**src/rtl/bpsk_pkg.sv**
```systemverilog
// Shared types and helpers for the BPSK modulator: FSM state encoding,
// counter width and saturation limits for a signed sample width.
package bpsk_pkg;

  typedef enum logic {
    IDLE = 1'b0,
    RUN  = 1'b1
  } state_t;

  function automatic int clog2(input int n);
    int r;
    r = 0;
    while ((1 << r) < n) r++;
    return r;
  endfunction

  function automatic int maxpos(input int w);
    return (1 << (w - 1)) - 1;
  endfunction

  function automatic int minneg(input int w);
    return -(1 << (w - 1));
  endfunction

endpackage

```
**src/rtl/bpsk_negsat.sv**
```systemverilog
// Conditional negate of a signed sample; the most negative code maps to the
// most positive code so the result never wraps.
module bpsk_negsat
  import bpsk_pkg::*;
#(
  parameter int mpr = 10
) (
  input  logic signed [mpr-1:0] x_i,
  input  logic                  neg_i,
  output logic signed [mpr-1:0] y_o
);

  localparam logic signed [mpr-1:0] MAXPOS = mpr'(maxpos(mpr));
  localparam logic signed [mpr-1:0] MINNEG = mpr'(minneg(mpr));

  always_comb begin
    y_o = x_i;
    if (neg_i) y_o = (x_i == MINNEG) ? MAXPOS : -x_i;
  end

endmodule

```
**src/rtl/bpsk_mod_st.sv**
```systemverilog
// BPSK / DBPSK modulator: holds each (optionally differential) bit for sps
// NCO samples and multiplies the carrier by +/-1, emitting zeros when idle.
module bpsk_mod_st
  import bpsk_pkg::*;
#(
  parameter int mpr     = 10,
  parameter int sps     = 16,
  parameter int diff_en = 1
) (
  input  logic                  clk,
  input  logic                  reset,
  input  logic                  clken,
  input  logic signed [mpr-1:0] fcos_i,
  input  logic                  nco_valid_i,
  input  logic                  bit_i,
  input  logic                  bit_valid_i,
  output logic                  bit_ready_o,
  output logic signed [mpr-1:0] mod_o,
  output logic                  out_valid,
  output logic                  sym_start_o,
  output logic                  busy_o,
  output logic                  underrun_o
);

  localparam int CW = clog2(sps);
  localparam logic [CW-1:0] LAST = CW'(sps - 1);

  state_t                state_q, state_d;
  logic [CW-1:0]         cnt_q, cnt_d;
  logic                  sym_q, sym_d;
  logic                  dprev_q, dprev_d;
  logic                  underrun_q, underrun_d;
  logic                  start_q, start_d;
  logic                  valid_q, valid_d;
  logic signed [mpr-1:0] mod_q, mod_d;
  logic signed [mpr-1:0] carrier;
  logic                  tick, at_last, accept, d_bit;

  bpsk_negsat #(.mpr(mpr)) u_negsat (
    .x_i   (fcos_i),
    .neg_i (sym_d),
    .y_o   (carrier)
  );

  always_comb begin
    tick        = clken & nco_valid_i;
    at_last     = (cnt_q == LAST);
    bit_ready_o = tick & ((state_q == IDLE) | at_last);
    accept      = bit_ready_o & bit_valid_i;
    d_bit       = (diff_en != 0) ? (bit_i ^ dprev_q) : bit_i;

    state_d    = state_q;
    cnt_d      = cnt_q;
    sym_d      = sym_q;
    dprev_d    = dprev_q;
    underrun_d = underrun_q;
    mod_d      = mod_q;
    start_d    = 1'b0;
    valid_d    = tick;

    if (tick) begin
      // A newly accepted symbol modulates the very sample that accepted it.
      if (accept) begin
        state_d = RUN;
        cnt_d   = '0;
        sym_d   = d_bit;
        dprev_d = d_bit;
        start_d = 1'b1;
      end else if (state_q == RUN) begin
        if (!at_last) begin
          cnt_d = cnt_q + CW'(1);
        end else begin
          state_d    = IDLE;
          cnt_d      = '0;
          dprev_d    = 1'b0;
          underrun_d = 1'b1;
        end
      end
      mod_d = (state_d == RUN) ? carrier : '0;
    end
  end

  always_ff @(posedge clk) begin
    if (reset) begin
      state_q    <= IDLE;
      cnt_q      <= '0;
      sym_q      <= 1'b0;
      dprev_q    <= 1'b0;
      underrun_q <= 1'b0;
      start_q    <= 1'b0;
      valid_q    <= 1'b0;
      mod_q      <= '0;
    end else begin
      state_q    <= state_d;
      cnt_q      <= cnt_d;
      sym_q      <= sym_d;
      dprev_q    <= dprev_d;
      underrun_q <= underrun_d;
      start_q    <= start_d;
      valid_q    <= valid_d;
      mod_q      <= mod_d;
    end
  end

  assign mod_o       = mod_q;
  assign out_valid   = valid_q;
  assign sym_start_o = start_q;
  assign busy_o      = (state_q == RUN);
  assign underrun_o  = underrun_q;

endmodule

```
**config.mk**
```make
export PLATFORM = asap7
export DESIGN_NAME = bpsk_mod_st
export DESIGN_NICKNAME = d
export VERILOG_FILES = /design/src/rtl/bpsk_pkg.sv /design/src/rtl/bpsk_negsat.sv /design/src/rtl/bpsk_mod_st.sv
export SDC_FILE = /design/constraint.sdc
export NUM_CORES = 1
export LEC_CHECK = 0
export BUFFER_PORTS_ARGS = -buffer_cell BUFx3_ASAP7_75t_R
export CORE_UTILIZATION = 49
export CORNER = BC
export DETAILED_ROUTE_END_ITERATION = 8
export PLACE_DENSITY_LB_ADDON = 0.3
export SLEW_MARGIN = 10
export SYNTH_ARGS = -nofsm -noshare
export SYNTH_HDL_FRONTEND = slang
export SYNTH_SLANG_ARGS = --single-unit
```
**constraint.sdc**
```tcl
# times in ps, capacitances in fF
create_clock -name clk -period 190 [get_ports clk]
set_input_delay 28.5 -clock clk [delete_from_list [all_inputs] [get_ports clk]]
set_output_delay 28.5 -clock clk [all_outputs]
set_load 5 [all_outputs]
```
==> results of run 1 <==
==> registers in the layout, indices dropped and copies added (netlist names) <==
register	flops
dprev_q	1
busy_o	1
underrun_o	1
sym_start_o	1
cnt_q	4
out_valid	1
sym_q	1
mod_o	10
==> power by group <==
| part | total [µW] | internal, µW | switching, µW |
|---|---|---|---|
| clock network | 84.4 | 34.2 | 50.3 |
| registers | 167 | 165 | 2.33 |
| logic | 85.4 | 41.7 | 43.7 |
| total | 337 | 241 | 96.3 |
==> metal layers <==
metal  share of wire, %  wire (µm)  up-vias
M1                    -          -      608
M2                   36        125      764
M3                   48        167       97
M4                   10         35       20
M5                  4.6         16        0
M6                    0          0        0
M7                    0          0        -
==> how the worst max path moves through the flow <==
| stage | startpoint | depth (start not counted) | to | slack [ps] |
|---|---|---|---|---|
| 2_1_floorplan | cnt_q[0] | 6 | mod_o[2] | 2 |
| 3_3_place_gp | fcos_i[3] | 6 | mod_o[1] | 4 |
| 3_5_place_dp | fcos_i[3] | 6 | mod_o[1] | 3 |
| 4_1_cts | cnt_q[3] | 7 | mod_o[3] | -1 |
| 5_1_grt | cnt_q[1] | 7 | mod_o[3] | -7 |
| 6_report | cnt_q[2] | 7 | mod_o[3] | -2 |
==> per-stage QoR <==
| step | instances | power (µW) | worst slack (ps) | hold WS [ps] |
|---|---|---|---|---|
| 3_5_place_dp | 228 | 256.9 | 2.835 | 36.93 |
| 5_1_grt | 238 | 346.7 | -6.896 | 3.760 |
| 6_report | 238 | 337.1 | -1.695 | 3.984 |
| 3_3_place_gp | 228 | 256.3 | 4.189 | 36.25 |
| 2_1_floorplan | 147 | 227.7 | 2.369 | 35.34 |
| 4_1_cts | 234 | 337.3 | -0.9582 | 3.735 |
==> area by class of cell <==
cell class	instances	area, µm²	area share, %
repair buffers	49	4.403	19.15
well taps	42	1.225	5.327
multi-input cells	95	9.929	43.18
clock buffers	4	0.3353	1.458
inverters	28	1.268	5.517
flip-flops and latches	20	5.832	25.36
==> placed cells by master, fill, tap and decap left out, drive strengths merged <==
cell type	instances
AO221	2
DFFHQN	20
XOR2	1
OR4	6
INV	28
NAND3	2
OA211	5
AOI21	8
BUF	53
AND3	4
AO32	6
OR3	5
OAI21	2
OR5	1
AND5	1
NOR2	10
OR2	1
AO21	11
OA22	1
NAND2	6
OA21	12
AND2	9
AOI211	1
AO211	1
==> logic make-up (layout without fill, tap and decap cells) <==
logic type	count (synthesis)	in the layout	share of synthesized area (%)
AO/OA/AOI/OAI	49	49	31.50
AND/OR/NAND/NOR	45	45	24.48
buffers and inverters	32	81	9.691
flip-flops	20	20	33.42
XOR/XNOR	1	1	0.9190
==> timing repair <==
item                       CTS  global route
resized for setup            5             0
setup buffers                2             4
pin swaps                    2             3
setup endpoints to repair    1            10
==> metrics.md, run 1 <==
| Metric | Value |
|---|---|
| Top FF cell, synth | `DFFHQNx1` |
| GR Overflow Total | `0` |
| Core area | `33.68 µm²` |
| Peak supply drop | `5734 µV` |
| Worst-Margin Slew | `48.84 ps` |
| M2 Use GR | `15.73%` |
| GRT Total Usage | `7.099%` |
| Clock latency on the worst-skew pair | `34 ps` |
| Hold_buf cts | `0` |
| H-tree levels | `1` |
| CTS tree | `built` |
| CP dominant cell by count | `BUFx3` |
| Startpoint Class | `flip-flop` |
| Ys async rst share | `0%` |
| Cell variety after synth | `29` |
| CP delay by family, top | `simple AND/OR/NAND/NOR gates` |
| Worst-case reg-to-reg path depth | `7` |
| Clock slew seen by the registers of the worst setup and hold paths | `26 ps` |
| Ordered cell list for the critical path | `OR4x2 > BUFx3 > AO211x2 > OAI21x1 > BUFx3 > OR2x2 > AO32x1` |
| Vias in the first global route | `1440` |
| WP data required | `217 ps` |
| Die area | `63.47 µm²` |
| End of the worst hold path | `mod_o[0]` |
| Crit path largest cell delay | `41 ps` |
| # DRC | `0` |
| Max Root-Sink Buffers | `2` |
| Hold Path Origin | `reset` |
| HPWL Detailed | `271.4 µm` |
| Mapped Nets | `163` |
| Crit path buf inv count | `2` |
| Nets | `213` |
| Leakage | `0.01548 µW` |
| Crit Path Class | `flip-flop to flip-flop` |
| Failing checks | `negative setup slack` |
| Layout area overhead | `31.75%` |
| Final ANT Viol Nets | `0` |
| Mean post-synth cell area | `0.1187 µm²` |
| R2R Setup Slk | `-2 ps` |
| Fillers | `190` |
| Grt peak-use layer | `M2` |
| RSZ-0062 raised after global routing | `true` |
| Port Buf Inserts | `30` |
| Gpl congestion | `0.4992` |
| Hold crit path type | `input port to flip-flop` |
| Hold path depth | `2` |
| Most numerous cell in the Yosys netlist | `INVx1` |
| Rows | `21` |
| First-pass GRT wire length | `580 µm` |
| CTS buffer count | `3` |
| Share of cells above drive strength 1 | `45.41%` |
| Placed cell area | `21.99 µm²` |
| Yosys reg bits | `20` |
| Cell Area, Synth | `17.45 µm²` |
| Warnings, synthesis | `1` |
| Fin worst setup slack | `-1.695 ps` |
| Largest net degree at the start of global routing | `12` |
| Yosys top cell area share | `33.42%` |
| Ranking of synthesized cells by area | `DFFHQNx1 (33%), OA21x2 (7.0%), INVx1 (6.8%), AO21x1 (5.5%), AOI21x1 (5.3%)` |
| DRT iter0 DRCs | `22` |
| Clock sink total | `20` |
| Die H | `7.967 µm` |
| Max-slew headroom at the worst pin | `84.74%` |
| WP data arrival | `218 ps` |
| Io pins | `31` |
| Ant diodes | `0` |
| Count of final hold-check violations | `0` |
| Via density | `6.256` |
| CP endpoint kind | `flip-flop` |
| Final instance area | `22.99 µm²` |
| Tcrit/Tclk final | `100.9%` |
| Largest area contributor in the netlist | `DFFHQNx1` |
| Initial Util | `51.82%` |
| Total power divided by cell area | `14660 nW/µm²` |
| Vias | `1489` |
| Routed WL | `345 µm` |
| Synth top cells by count | `INVx1 (27), DFFHQNx1 (20), OA21x2 (12)` |
| RR Endpoint | `mod_o[3]` |
| Final core utilization | `68.27%` |
| DIE WIDTH | `7.967 µm` |
| Routed wire per std cell | `1.450 µm` |
| Max cap viols | `0` |
| RR Startpoint | `cnt_q[2]` |
| Initial DRT Pass Iterations | `2` |
| Post-synthesis sequential area ratio | `33.42%` |
| Final max-slew violation count | `0` |
| Crit path max-delay cell type | `DFFHQNx1` |
| Fin Setup TNS | `-1.773 ps` |
| Grt M4 use | `2.186%` |
| GRT M3 Usage | `14.70%` |
| Critical path peak fanout | `6` |
| Setup violators final | `2` |
| Skew final | `2.827 ps` |
| Root Buffer | `BUFx2` |
| Fin crit period | `191.7 ps` |
| Status | `complete, but fails checks` |
| Fmax | `5.217 GHz` |
| Post-Synthesis Cells | `147` |
No activity file was read; power rests on OpenSTA's default activity.
==> run 2, diff against run 1 <==
ABC_AREA = 1   (was unset)
CORE_UTILIZATION = 51   (was 49)
==> run 2 against run 1 <==
  * The flow now finishes without violations
  * Largest cell class unchanged
  * Utilization is 3.4 points lower
  * Combinational power up 18%
  * Critical path type is now flip-flop to output port
  * Area after synthesis is 23% higher
  * Synthesized cell count grew 28%
  * First-iteration DRC count down 32%
  * Total power grew 2.9%
  * Sequential cell count unchanged
  * Register-to-register slack better by 9.6 ps
  * Sequential share of layout area decreased by 2.8 points
  * Global-route usage is 0.98 points lower
  * Cell count increased by 13%
  * Critical path depth shrank 3
==> metrics.md, run 2 <==
| Metric | Value |
|---|---|
| Status | `finished clean` |
| Largest area contributor in the netlist | `DFFHQNx1` |
| Count of final hold-check violations | `0` |
| Post-Synthesis Cells | `188` |
| DIE WIDTH | `8.498 µm` |
| Seq pwr share | `48.7%` |
| Core area | `39.91 µm²` |
| Io pins | `31` |
| Max cap viols | `0` |
| Crit path max-delay cell type | `DFFHQNx1` |
| M3 WL post-DR | `138 µm` |
| Rows | `23` |
| First-pass GRT wire length | `567 µm` |
| Port Buf Inserts | `30` |
| Die H | `8.498 µm` |
| Initial Util | `53.97%` |
| Largest net degree at the start of global routing | `14` |
| Commonest non-fill, non-tap cell in the layout | `INVx1` |
| WP data arrival | `156 ps` |
| Total power draw | `346.7 µW` |
| CP endpoint | `bit_ready_o` |
| Total power divided by cell area | `13390 nW/µm²` |
| Fin worst setup slack | `5.628 ps` |
| HPWL Detailed | `271.6 µm` |
| Skew final | `3.319 ps` |
| Crit Path Class | `flip-flop to output port` |
| Final max-slew violation count | `0` |
| Gpl congestion | `0.4603` |
| Yosys reg bits | `20` |
| Ant diodes | `0` |
| Hold crit path type | `input port to flip-flop` |
| Max Root-Sink Buffers | `2` |
| Cell variety after synth | `27` |
| Most numerous cell in the Yosys netlist | `INVx1` |
| Critical path peak fanout | `5` |
| Fmax | `5.424 GHz` |
| Leakage | `0.01601 µW` |
| R2R Setup Slk | `8 ps` |
| CP endpoint kind | `output port` |
| Clock latency on the worst-skew pair | `35 ps` |
| Layout area overhead | `20.24%` |
| Clock sink total | `20` |
| Warnings, synthesis | `1` |
| DRT iter0 DRCs | `15` |
| Wl on M2 | `134 µm` |
| Die area | `72.22 µm²` |
| CP delay by family, top | `flip-flops` |
| Post-synthesis sequential area ratio | `27.08%` |
| Nets | `240` |
| Peak supply drop | `4537 µV` |
| Yosys top cell area share | `27.08%` |
| Largest register FFs | `10` |
| Clk pwr share | `22.1%` |
| Top FF cell, synth | `DFFHQNx1` |
| Synth top cells by count | `INVx1 (45), NOR2x1 (23), AOI21x1 (22)` |
| CTS tree | `built` |
| CP Launch Point | `cnt_q[1]` |
| Ys async rst share | `0%` |
| GRT Total Usage | `6.119%` |
| Via density | `5.349` |
| RR Endpoint | `mod_o[6]` |
| Final ANT Viol Nets | `0` |
| Vias | `1439` |
| Cell Area, Synth | `21.54 µm²` |
| RR Startpoint | `cnt_q[1]` |
| H-tree levels | `1` |
| CTS buffer count | `3` |
| Most frequent cells in the layout | `INVx1 (45), BUFx3 (33), NOR2x1 (23)` |
| Routed wire per std cell | `1.182 µm` |
| Crit path buf inv count | `1` |
| Switching power | `114.9 µW` |
| Mean post-synth cell area | `0.1145 µm²` |
| Routed WL | `318 µm` |
| Fin Setup TNS | `0 ps` |
| Worst slack, placed | `12.82 ps` |
| Internal Power | `231.8 µW` |
| Worst-Margin Slew | `45.00 ps` |
| Max-slew headroom at the worst pin | `85.94%` |
| Share of cells above drive strength 1 | `29.60%` |
| Setup violators final | `0` |
| Sw Ratio | `33.14%` |
| CP Depth | `4` |
| Startpoint Class | `flip-flop` |
| Gate power share | `29.2%` |
| Vias in the first global route | `1423` |
| WL M4 | `25 µm` |
| Root Buffer | `BUFx2` |
| # DRC | `0` |
| Mapped Nets | `204` |
| Tcrit/Tclk final | `97.04%` |
| RSZ-0062 raised after global routing | `false` |
| Worst-case reg-to-reg path depth | `8` |
| Fin crit period | `184.4 ps` |
| CTS resizes | `0` |
| GR Overflow Total | `0` |
| Ranking of synthesized cells by area | `DFFHQNx1 (27%), AOI21x1 (12%), NOR2x1 (9.3%), INVx1 (9.1%), NAND3x1 (8.2%)` |
| Initial DRT Pass Iterations | `2` |
| WP data required | `162 ps` |
| Crit path largest cell delay | `50 ps` |
| Ordered cell list for the critical path | `NOR2x2 > NAND2x2 > AOI21x1 > BUFx3` |
| Fillers | `248` |
| Clock slew seen by the registers of the worst setup and hold paths | `27 ps` |
[run 2: cell type report]
type                            instances  area [µm²]  area share (%)
Clock inverter                          1     0.07290          0.2815
Clock buffer                            3      0.2187          0.8446
Inverter                               47       2.100           8.108
Tap cell                               46       1.341           5.180
Multi-Input combinational cell        115       13.01           50.23
Timing Repair Buffer                   37       3.324           12.84
Sequential cell                        20       5.832           22.52
[run 2: kinds of logic (layout without fill, tap and decap cells)]
family / Yosys count / in the layout / share of synthesized area (%)
flops: 20 / 20 / 27.08
simple gates: 70 / 70 / 35.68
buf+inv: 53 / 88 / 12.53
xor+xnor: 5 / 5 / 3.724
compound gates: 40 / 40 / 20.99
[run 2: worst min-delay path by stage]
stage           startpoint          end  depth (start not counted)  slack (ps)
5_1_grt        bit_valid_i  sym_start_o                          2           3
3_3_place_gp         clken    out_valid                          2          41
4_1_cts        bit_valid_i  sym_start_o                          2           3
6_report       bit_valid_i  sym_start_o                          2           4
2_1_floorplan        clken    out_valid                          1          29
3_5_place_dp         clken    out_valid                          2          41
[run 2: per-layer routing]
metal  track usage (%)  part of all wire [%]  vias up
M3               10.87                    43       62
M2               14.38                    42      713
M1                   -                     -      643
M4               2.144                   7.9       21
M5               2.688                   6.0        0
M6                   0                     0        0
M7                   0                     0        -
[run 2: power groups by stage]
stage	clock (µW)	combinational, µW	sequential, µW
global route	81.8	106	169
floorplan	0	76.0	175
detailed placement	0	101	175
global placement	0	100	175
CTS	79.4	102	169
finish	76.7	101	169
[run 2: repair_timing]
action	4_1_cts	5_1_grt
hold buffers	2	0
setup buffers	0	1
endpoints found under the setup margin	0	4
hold endpoints to repair	1	0
[run 2: through the flow]
| stage | cells | hold WS, ps | area [µm²] | utilization [%] |
|---|---|---|---|---|
| finish | 269 | 4.330 | 25.89 | 64.89 |
| global route | 269 | 2.953 | 25.89 | 64.89 |
| CTS | 268 | 2.968 | 25.81 | 64.67 |
| detailed placement | 262 | 41.29 | 25.37 | 63.57 |
| global placement | 262 | 41.21 | 25.37 | 63.57 |
| floorplan | 188 | 28.51 | 21.53 | - |
==> run 3, diff against run 2 <==
--- a/constraint.sdc
+++ b/constraint.sdc
@@ -4,2 +4,2 @@
 set_output_delay 28.5 -clock clk [all_outputs]
-set_load 5 [all_outputs]
+set_load 10 [all_outputs]
==> run 3 against run 2 <==
  * Hold slack worse by 0.44 ps
  * Final area is 0.96% higher
  * Register-to-register slack hardly changed
  * Non-clock buffer count is 2 higher
  * Sequential power hardly changed
  * Critical path depth stayed put
  * Die area stayed put
  * Total power is 3.1% higher
  * Clock skew is 0.71 ps higher
  * Count of clock-buffer cells in the layout stayed put
  * Critical path type unchanged
  * Largest cell class unchanged
==> metrics.md, run 3 (same netlist as run 2, synthesis figures left out) <==
| Metric | Value |
|---|---|
| Ant diodes | `0` |
| Root Buffer | `BUFx2` |
| Die area | `72.22 µm²` |
| Largest net degree at the start of global routing | `14` |
| Io pins | `31` |
| H-tree levels | `1` |
| Commonest non-fill, non-tap cell in the layout | `INVx1` |
| Die H | `8.498 µm` |
| WP data required | `162 ps` |
| Rows | `23` |
| First-pass GRT wire length | `571 µm` |
| Via density | `5.262` |
| Max-slew headroom at the worst pin | `86.00%` |
| Hold Path Origin | `bit_valid_i` |
| Total power divided by cell area | `13670 nW/µm²` |
| Hold crit path type | `input port to flip-flop` |
| HPWL Detailed | `267.3 µm` |
| Core area | `39.91 µm²` |
| Max cap viols | `0` |
| Port Buf Inserts | `30` |
| Most frequent cells in the layout | `INVx1 (45), BUFx3 (34), NOR2x1 (23)` |
| FF/Latch Area | `5.832 µm²` |
| Clock sink total | `20` |
| Initial DRT Pass Iterations | `2` |
| Crit path largest cell delay | `47 ps` |
| Fin crit period | `183.1 ps` |
| Clock slew seen by the registers of the worst setup and hold paths | `29 ps` |
| Gpl congestion | `0.4701` |
| CTS tree | `built` |
| Share of cells above drive strength 1 | `30.22%` |
| Vias | `1426` |
| R2R Setup Slk | `8 ps` |
| Setup violators final | `0` |
| CP endpoint kind | `output port` |
| Initial Util | `53.97%` |
| Final max-slew violation count | `0` |
| Critical path peak fanout | `3` |
| GRT Total Usage | `6.255%` |
| WP data arrival | `155 ps` |
| Crit path max-delay cell type | `DFFHQNx1` |
| DIE WIDTH | `8.498 µm` |
| RR Endpoint | `mod_o[9]` |
| Worst-case reg-to-reg path depth | `8` |
| GR Overflow Total | `0` |
| # DRC | `0` |
| Status | `finished clean` |
| Peak supply drop | `4612 µV` |
| Crit Path Class | `flip-flop to output port` |
| End of the worst hold path | `sym_start_o` |
| Multi-input combinational cell area | `13.01 µm²` |
| Count of final hold-check violations | `0` |
| Routed wire per std cell | `1.177 µm` |
| Routed WL | `319 µm` |
| Largest register FFs | `10` |
| CP Depth | `4` |
| Fmax | `5.462 GHz` |
| Layout area overhead | `21.39%` |
| RSZ-0062 raised after global routing | `false` |
| Leakage | `0.01635 µW` |
| Final ANT Viol Nets | `0` |
| Fin worst setup slack | `6.920 ps` |
| Startpoint Class | `flip-flop` |
| Crit path buf inv count | `1` |
| Total power draw | `357.3 µW` |
| Worst-Margin Slew | `44.81 ps` |
| Clock latency on the worst-skew pair | `36 ps` |
| Nets | `242` |
| Fillers | `227` |
| RR Startpoint | `cnt_q[2]` |
| Final core utilization | `65.51%` |
| CP delay by family, top | `flip-flops` |
| Skew final | `4.031 ps` |
| CTS buffer count | `3` |
| Max Root-Sink Buffers | `2` |
| Worst slack, placed | `12.35 ps` |
| Hold path depth | `2` |
| Ordered cell list for the critical path | `NOR2x1 > NAND2x2 > AOI21x1 > BUFx6f` |
| Vias in the first global route | `1377` |
| Tcrit/Tclk final | `96.36%` |
| DRT iter0 DRCs | `50` |
## run 3: cell types whose count changed in the layout (fill, tap and decap cells not counted)
cell	previous run	this run
INVx3	2	3
BUFx6f	2	3
BUFx3	33	34
INVx2	1	0
## run 3: worst max path at each step
stage / slack [ps] / endpoint / start
after floorplan: -10 / mod_o[3] / cnt_q[1]
after global placement: 13 / mod_o[9] / cnt_q[2]
after detailed placement: 12 / mod_o[9] / cnt_q[1]
after CTS: 0.3 / bit_ready_o / cnt_q[0]
after global routing: 0.2 / mod_o[9] / cnt_q[2]
final: 7 / bit_ready_o / cnt_q[2]
## run 3: where the power goes
group	internal (µW)	switching [µW]
combinational	43.2	67.2
clock	24.5	53.4
sequential	165	4.02
total	233	125
## run 3: area by class of cell
class | instances | share of cell area (%)
multi-input combinational | 115 | 49.75
sequential | 20 | 22.31
timing repair buffer | 39 | 13.61
inverter | 47 | 8.087
tap | 46 | 5.131
clock buffer | 3 | 0.8366
clock inverter | 1 | 0.2789
## run 3: per-layer routing
layer	GRT usage [%]	routed length, µm	up-vias
M1	-	-	647
M2	15.13	140	700
M3	10.54	131	58
M4	2.442	28	21
M5	2.750	18	0
M6	0	0	0
M7	0	0	-
## run 3: per-stage QoR
| stage | cell area, µm² | hold WS (ps) | setup TNS [ps] | instances |
|---|---|---|---|---|
| floorplan | 21.55 | 28.51 | -85.18 | 188 |
| global placement | 25.38 | 41.21 | 0 | 262 |
| detailed placement | 25.38 | 41.37 | 0 | 262 |
| CTS | 25.94 | 3.377 | 0 | 269 |
| global route | 26.14 | 2.516 | 0 | 271 |
| finish | 26.14 | 3.887 | 0 | 271 |
## run 3: timing repair
action                                  in CTS  in global routing
setup buffers                                1                  2
resized for setup                            1                  1
endpoints found under the setup margin       1                  9
pin swaps                                    0                  2
hold buffers                                 2                  0
endpoints found under the hold margin        1                  0
## run 3: worst reg2reg max path: cells and delay by family (launching register included)
family	cells	stage delay, ps
AOI/OAI and AO/OA	4	54
DFF	1	47
and+or+nand+nor	4	69
